<file path="config.mk">
export PLATFORM = asap7
export DESIGN_NAME = data_mem_resp
export DESIGN_NICKNAME = d
export VERILOG_FILES = /design/src/rtl/data_mem_pkg.sv /design/src/rtl/dmem_array.sv /design/src/rtl/data_mem_resp.sv
export SDC_FILE = /design/constraint.sdc
export NUM_CORES = 2
export LEC_CHECK = 0
export BUFFER_PORTS_ARGS = -buffer_cell BUFx2_ASAP7_75t_R
export CORE_ASPECT_RATIO = 1.4
export CORE_MARGIN = 2
export CORE_UTILIZATION = 54
export CORNER = TC
export DETAILED_ROUTE_END_ITERATION = 10
export GPL_TIMING_DRIVEN = 0
export PLACE_DENSITY = 0.72
export SLEW_MARGIN = 20
export SYNTH_ARGS = -nofsm -noshare
export SYNTH_HDL_FRONTEND = slang
export SYNTH_SLANG_ARGS = --single-unit
</file>
<file path="constraint.sdc">
# times in ps, capacitances in fF
create_clock -name clk -period 540 [get_ports clk]
set_input_delay 162 -clock clk [delete_from_list [all_inputs] [get_ports clk]]
set_output_delay 162 -clock clk [all_outputs]
set_load 5 [all_outputs]
</file>
<file path="src/rtl/data_mem_pkg.sv">
// data_mem_pkg: shared FSM state type and width constants for data_mem_resp.
package data_mem_pkg;
  localparam int CNT_W = 3;
  localparam int DATA_W = 16;
  typedef enum logic [1:0] {IDLE, WAIT, RESP} state_t;
endpackage

</file>
<file path="src/rtl/dmem_array.sv">
// dmem_array: reset-less synchronous-write word array with a registered, clearable read port.
module dmem_array
  import data_mem_pkg::*;
#(
  parameter int ADDR_W = 8
) (
  input  logic              clk,
  input  logic              i_we,
  input  logic              i_re,
  input  logic              i_clr,
  input  logic [ADDR_W-1:0] i_addr,
  input  logic [DATA_W-1:0] i_wdata,
  output logic [DATA_W-1:0] o_rdata
);
  logic [DATA_W-1:0] r_mem [2**ADDR_W];
  logic [DATA_W-1:0] r_rdata;
  always_ff @(posedge clk)
    if (i_we) r_mem[i_addr] <= i_wdata;
  // only the read register is cleared; storage keeps whatever was written
  always_ff @(posedge clk)
    r_rdata <= i_clr ? '0 : i_re ? r_mem[i_addr] : r_rdata;
  assign o_rdata = r_rdata;
endmodule

</file>
<file path="src/rtl/data_mem_resp.sv">
// data_mem_resp: wait-state data memory responder (IDLE/WAIT/RESP FSM).
// Define DATA_MEM_OOR_ERR_EN to flag and suppress accesses with nonzero upper address bits.
module data_mem_resp
  import data_mem_pkg::*;
#(
  parameter int ADDR_W   = 8,
  parameter int WAIT_CYC = 1
) (
  input  logic              clk,
  input  logic              nreset,
  input  logic              dReq,
  input  logic              dWe,
  input  logic [15:0]       dAddr,
  input  logic [DATA_W-1:0] dOut,
  output logic [DATA_W-1:0] dIn,
  output logic              dRdy,
  output logic              dErr
);
  localparam logic [CNT_W-1:0] LOAD = CNT_W'(WAIT_CYC == 0 ? 0 : WAIT_CYC - 1);
  state_t r_st, w_nxt;
  logic [CNT_W-1:0] r_cnt, w_cnt;
  logic r_we, r_rdy, r_err;
  logic [15:0] r_addr;
  logic [DATA_W-1:0] r_wdata, w_wdata, w_rdata;
  logic [15:0] w_addr;
  logic w_idle, w_we, w_go, w_oor;
  always_comb begin
    w_nxt = r_st;
    w_cnt = r_cnt;
    case (r_st)
      IDLE: if (dReq) begin
        w_nxt = WAIT_CYC == 0 ? RESP : WAIT;
        w_cnt = LOAD;
      end
      WAIT: begin
        w_nxt = r_cnt == '0 ? RESP : WAIT;
        w_cnt = r_cnt == '0 ? '0 : r_cnt - CNT_W'(1);
      end
      default: w_nxt = IDLE;
    endcase
  end
  // with zero wait states the access commits at the accept edge, so use live inputs in IDLE
  assign w_idle  = r_st == IDLE;
  assign w_we    = w_idle ? dWe : r_we;
  assign w_addr  = w_idle ? dAddr : r_addr;
  assign w_wdata = w_idle ? dOut : r_wdata;
  assign w_go    = nreset && w_nxt == RESP;
`ifdef DATA_MEM_OOR_ERR_EN
  assign w_oor = |w_addr[15:ADDR_W];
`else
  logic w_unused;
  assign w_oor    = 1'b0;
  assign w_unused = ^w_addr[15:ADDR_W];
`endif
  always_ff @(posedge clk)
    if (!nreset) begin
      r_st  <= IDLE;
      r_cnt <= '0;
      r_rdy <= 1'b0;
      r_err <= 1'b0;
    end else begin
      r_st  <= w_nxt;
      r_cnt <= w_cnt;
      r_rdy <= w_go;
      r_err <= w_go && w_oor;
    end
  always_ff @(posedge clk)
    if (w_idle && dReq) begin
      r_we    <= dWe;
      r_addr  <= dAddr;
      r_wdata <= dOut;
    end
  dmem_array #(.ADDR_W(ADDR_W)) u_array (
    .clk     (clk),
    .i_we    (w_go && w_we && !w_oor),
    .i_re    (w_go && !w_we && !w_oor),
    .i_clr   (!nreset || (w_go && !w_we && w_oor)),
    .i_addr  (w_addr[ADDR_W-1:0]),
    .i_wdata (w_wdata),
    .o_rdata (w_rdata)
  );
  assign dIn  = w_rdata;
  assign dRdy = r_rdy;
  assign dErr = r_err;
endmodule
</file>
Word-level counts from Yosys, hierarchy flattened

Memory sizes are Yosys's and may differ from the RTL's. A register that Yosys moved wholly into a read port is not among the register bits.
Cells that the tools add are included.

Flip-flop bits (word level): 31
Output and inout port bits: 18
Input bits: 36
Memories: 1
Bits in writable memories: 4096

Add/sub/neg operators: 1
Equality and inequality tests: 3
Multiplexer cells: 11
Reductions and logical operators: 10

Memory list:

| memory        | depth | width | read ports | clocked after Yosys merged registers in | wr ports | RTL line         | RTL |
|---|---|---|---|---|---|---|---|
| u_array.r_mem | 256   | 16    | 1          | 1                                       | 1        | dmem_array.sv:15 | `logic [DATA_W-1:0] r_mem [2**ADDR_W];` |

Operators by type and width:

| operator              | count |
|---|---|
| $mux W16              | 1 |
| $mux W8               | 1 |
| $mux W3               | 2 |
| $pmux W3 S2           | 1 |
| $logic_and A1 B1 Y1   | 4 |
| $mux W2               | 2 |
| $pmux W2 S2           | 1 |
| $logic_not A3 Y1      | 1 |
| $mux W1               | 3 |
| $sub A3 B1 Y3 const B | 1 |
| $eq A2 B1 Y1 const B  | 1 |
| $eq A2 B2 Y1 const B  | 1 |
| $logic_not A1 Y1      | 2 |
| $logic_not A2 Y1      | 1 |
| $ne A2 B2 Y1 const B  | 1 |
| $reduce_and A2 Y1     | 1 |
| $reduce_bool A2 Y1    | 1 |

Logic depth before layout (Yosys ltp)

Depth after elaboration: 8
Gate-level depth with buffers: 15
Depth with buffers taken out: 9

Hierarchy

A second synthesis with hierarchy kept.

Cell total of the unflattened synthesis: 22371
Area total of the unflattened synthesis: 2771.119 sq um

Modules (own cells, without submodules):

| module        | area each (sq um) | cells each | instances |
|---|---|---|---|
| dmem_array    | 2748.913          | 22200      | 1 |
| data_mem_resp | 22.205            | 171        | 1 |

Least setup slack after synthesis

No wires, ideal clock.

Path type: input -> register
From: input dAddr[0]
To: memory u_array.r_mem[53][3]
Stages: 12
Arrival: 476.6 ps
Path slack: 45.4 ps
Path buffers: 5
Data required time: 522.0 ps
Cells stage by stage: INVx1 > OR3x1 > BUFx3 > AND2x4 > BUFx6f > BUFx3 > OR3x1 > BUFx3 > OR3x1 > BUFx2 > NAND2x1 > OA21x2

Word-level cells in the longest chain between the ends: 1

Ends and longest elaborated chain:

| what            | RTL line            | RTL |
|---|---|---|
| start, declared | data_mem_resp.sv:13 | `input logic [15:0] dAddr,` |
| $mux W8         | data_mem_resp.sv:45 | `assign w_addr = w_idle ? dAddr : r_addr;` |
| end, declared   | dmem_array.sv:15    |  |

No other way between the ends.

Worst setup path in the final report

From: register r_st[0]
To: register u_array.r_rdata[2] (netlist: u_array.o_rdata[2]), read port of u_array.r_mem

Word-level cells in the longest chain between the ends: 5

Ends and longest elaborated chain:

| what                                       | RTL line            | RTL |
|---|---|---|
| start, declared                            | data_mem_resp.sv:20 | `state_t r_st, w_nxt;` |
| start signal, assigned                     | data_mem_resp.sv:62 | `r_st <= w_nxt;` |
| $eq A2 B1 Y1, or another cell as far along | data_mem_resp.sv:30 | `case (r_st)` |
| $pmux W2 S2                                | data_mem_resp.sv:30 |  |
| $eq A2 B2 Y1                               | data_mem_resp.sv:47 | `assign w_go = nreset && w_nxt == RESP;` |
| $logic_and A1 B1 Y1                        | data_mem_resp.sv:47 |  |
| $logic_and A1 B1 Y1                        | --                  |  |
| end, declared                              | dmem_array.sv:16    | `logic [DATA_W-1:0] r_rdata;` |

Parallel ways exist; a longest one is shown, timed or not.
A chain may end at the register's enable or synchronous reset.

==> results.yml <==
global_route:
  grt_pass1_vias: 169000
  grt_pass1_wl_mm: 165
  grt_start_max_net_pins: 28
  track_usage_pct: 27.6
  grt_remaining_overflow: 0
power:
  p_int_mw: 15.1
  pwr_density_cell_nw_per_um2: 7550
  p_leak_nw: 3030
  p_switching_mw: 6.49
  power_mw: 21.6
  switching_share_pct: 30.0
  pwr-share-clk_pct: 36.0
  comb_power_share_pct: 20.9
  sequentialPowerShare_pct: 43.1
  max-vdd-ir-drop_mv: 4.46
worst_hold_path:
  min_path_type: "in -> reg"
final_layout:
  layout-drive-gt1-share_pct: 44.4
  area_delta_synth_final_pct: 7.00
  fill_cells: 24600
  final_cell_area_sq_um: 2860
  n_antenna_cell: 0
  nets: 19400
  fin_cells: 20500
floorplan:
  ios: 54
  initial_core_util_pct: 54.3
  dieArea_sq_um: 5540
  coreArea_sq_um: 4920
  row_count: 307
  die_w_um: 63.5
  dieHeight_um: 87.3
synthesis:
  synth_nets: 19000
  ys_seq_area_share_pct: 45.2
  yosys_warnings: 1
  ys_types: 36
  synthArstFlopShare_pct: 0
  ys_seq_elements: 4143
  syn_area_sq_um: 2670
  avgSynthCellArea_sq_um: 0.141
  ys.flop_type: "DFFHQNx1"
  synthCells: 18900
status:
  status: "finished with violations"
  violations: "setup timing"
place:
  place_area_sq_um: 2700
  numPortBuffers: 44
  dp_cells: 19900
  place.gp.congestion: 0.828
  dp_hpwl_mm: 96.6
timing:
  finalSetupViolations: 2451
  worst_pin_slew_ps: 228
  rsz0062_at_grt: "true"
  relSlewSlack_pct: 28.8
  period_share_pct: 107
  max_freq_mhz: 1730
  finalCriticalPeriod_ps: 578
  hold_viol_final: 0
  fin_skew_ps: 19.0
  final_max_slew_viol_count: 0
  worst_slack_ps: -38.0
drt:
  routed-wl-m3_mm: 57.4
  dr_wl_m4_mm: 25.8
  drc_errors: 0
  drt-m2-wl_mm: 31.4
  dr.pass1.iters: 6
  initialDrtViolationCount: 6537
  detail-route-antenna-nets: 0
  avgRoutedWirePerCell_um: 6.61
  avgViaCountPerCell: 11.1
  wirelength_mm: 135
  num_vias: 227000
worst_setup_path:
  slowest_stage: "DFFHQNx2"
  cp_cell_sequence: "AND2x4 -> OR3x1 -> BUFx6f -> AND2x4 -> BUFx12f -> BUFx12f -> BUFx3 -> OA22x2 -> AO21x2 -> AND4x2 -> OAI22x1 -> OA21x2 -> OA31x2"
  cp_max_fo: 10
  path_class: "reg -> reg"
  cpPeakStageDelay_ps: 74
  worstSetupStartpointType: "flop"
  worstPathRequired_ps: 673
  cp.arrival_ps: 711
  cp-end-kind: "flop"
  crit_buf_inv: 4
  crit_family: "compound AO/OA/AOI/OAI gates"
cts:
  clk_pin_slew_ps: 18
  clockRootBuffer: "BUFx16f"
  cts_tree: "done"
  clock_latency_ps: 149
  clock_path_buffers: 4
  cts_buffers: 202
  ctsHtreeMaxLevel: 4
  cts_sinks: 4143
job:
  drv_cap: 0
## path summary, 6_finish.rpt
| kind | from | to | slack [ps] | cells past startpoint |
|---|---|---|---|---|
| worst max-delay path | r_st[0]$_SDFF_PN0_ | u_array.o_rdata[2]$_SDFFE_PN0P_ | -38 | 13 |
| worst min-delay path | dOut[15] | r_wdata[15]$_DFFE_PP_ | 34 | 2 |
| worst max register to register | r_st[0]$_SDFF_PN0_ | u_array.o_rdata[2]$_SDFFE_PN0P_ | -38 | 13 |
| worst min register to register | r_cnt[2]$_SDFFE_PN0P_ | r_cnt[2]$_SDFFE_PN0P_ | 61 | 2 |
## logic make-up after synthesis
kind of cell,count (synthesis),share of synthesized area (%)
other,1,0.00164
AO/OA/AOI/OAI,7626,31.9
buffers and inverters,2022,5.71
AND/OR/NAND/NOR,5153,17.2
flip-flops,4143,45.2
## power groups by stage
stage	registers, mW	logic (mW)	clock network, mW
after floorplan	9.63	2.52	0
after detailed placement	9.64	4.10	0
after CTS	9.34	4.15	7.56
after global placement	9.64	4.10	0
final	9.31	4.52	7.77
after global routing	9.31	4.31	7.80
## area by class of cell
| cell class | count | area [sq um] | share of cell area [%] |
|---|---|---|---|
| timing repair buffer | 229 | 22.7 | 0.793 |
| buffer | 1989 | 174 | 6.09 |
| tie | 1 | 0.0437 | 0.00153 |
| clock inverter | 31 | 4.29 | 0.150 |
| multi-input combinational | 12800 | 1320 | 46.1 |
| inverter | 32 | 1.40 | 0.0489 |
| tap | 923 | 26.9 | 0.940 |
| sequential | 4143 | 1210 | 42.2 |
| clock buffer | 326 | 106 | 3.71 |
## cell usage after synthesis, drive strengths merged (8+ instances only)
| cell type | number | area, sq um |
|---|---|---|
| AND2 | 30 | 2.74 |
| AND3 | 9 | 0.787 |
| AND4 | 378 | 38.6 |
| AO21 | 1324 | 116 |
| AO221 | 8 | 1.17 |
| AO31 | 28 | 6.53 |
| BUF | 1990 | 151 |
| DFFHQN | 4143 | 1210 |
| INV | 32 | 1.40 |
| NAND2 | 4277 | 377 |
| NOR2 | 49 | 4.52 |
| OA21 | 4396 | 449 |
| OA22 | 1068 | 156 |
| OA31 | 114 | 24.9 |
| OAI22 | 663 | 96.7 |
| OR2 | 277 | 24.2 |
| OR3 | 89 | 7.79 |
| OR4 | 38 | 3.88 |
## per-layer routing
metal,track usage [%],share of wire [%],up-vias
M3,51.0,42,28500
M1,-,-,66300
M6,0.728,0.92,207
M4,17.2,19,6884
M5,21.9,14,939
M7,0.864,0.77,-
M2,46.4,23,124000
## sequential cells by signal, summed over array words and instances (netlist names)
name             cells
u_array.o_rdata     16
r_cnt                3
r_wdata             16
u_array.r_mem     4096
r_addr               8
dRdy                 1
r_we                 1
r_st                 2
## layout by cell type, fill, tap and decap left out, types with 23 or more instances in the layout
cell type and count:
INVx1 32, BUFx16f 23, NAND2x1 4183, OA31x2 114, AND4x1 343, AO31x2 28, OA22x2 1068, NOR2x1 45
AND4x2 35, NAND2x2 94, OA21x2 4396, OR3x1 56, OR2x2 276, BUFx6f 140, BUFx10 52, OR4x1 35
AND2x2 25, AO21x1 1322, BUFx4f 188, OR3x2 33, DFFHQNx1 4142, BUFx12f 34, OAI22x1 663, BUFx3 602
BUFx2 1292, BUFx24 194
## per-stage QoR
stage                     utilization, %  hold WS, ps  setup TNS [ps]  setup slack (ps)
final                               58.1         34.4          -27218             -38.0
after global routing                58.1         28.7            -230             -15.4
after CTS                           57.9         7.50           -2731             -24.9
after detailed placement            54.9         60.9         -525046              -212
after global placement              54.9         60.5         -523029              -226
after floorplan                        -         58.1               0              45.4
## worst register-to-register path, stage by stage (launching register included)
cell      delay, ps
DFFHQNx2         74
AND2x4           33
OR3x1            34
BUFx6f           24
AND2x4           50
BUFx12f          22
BUFx12f          37
BUFx3            50
OA22x2           86
AO21x2           30
AND4x2           32
OAI22x1          25
OA21x2           35
OA31x2           31
## timing repair
action,CTS,global route
cloned,9,4
endpoints found under the hold margin,0,0
setup buffers,150,24
setup endpoints to repair,3677,1916
hold buffers,0,0
resized for setup,789,475
pin swaps,84,66
(Power assumes the default switching activity.)
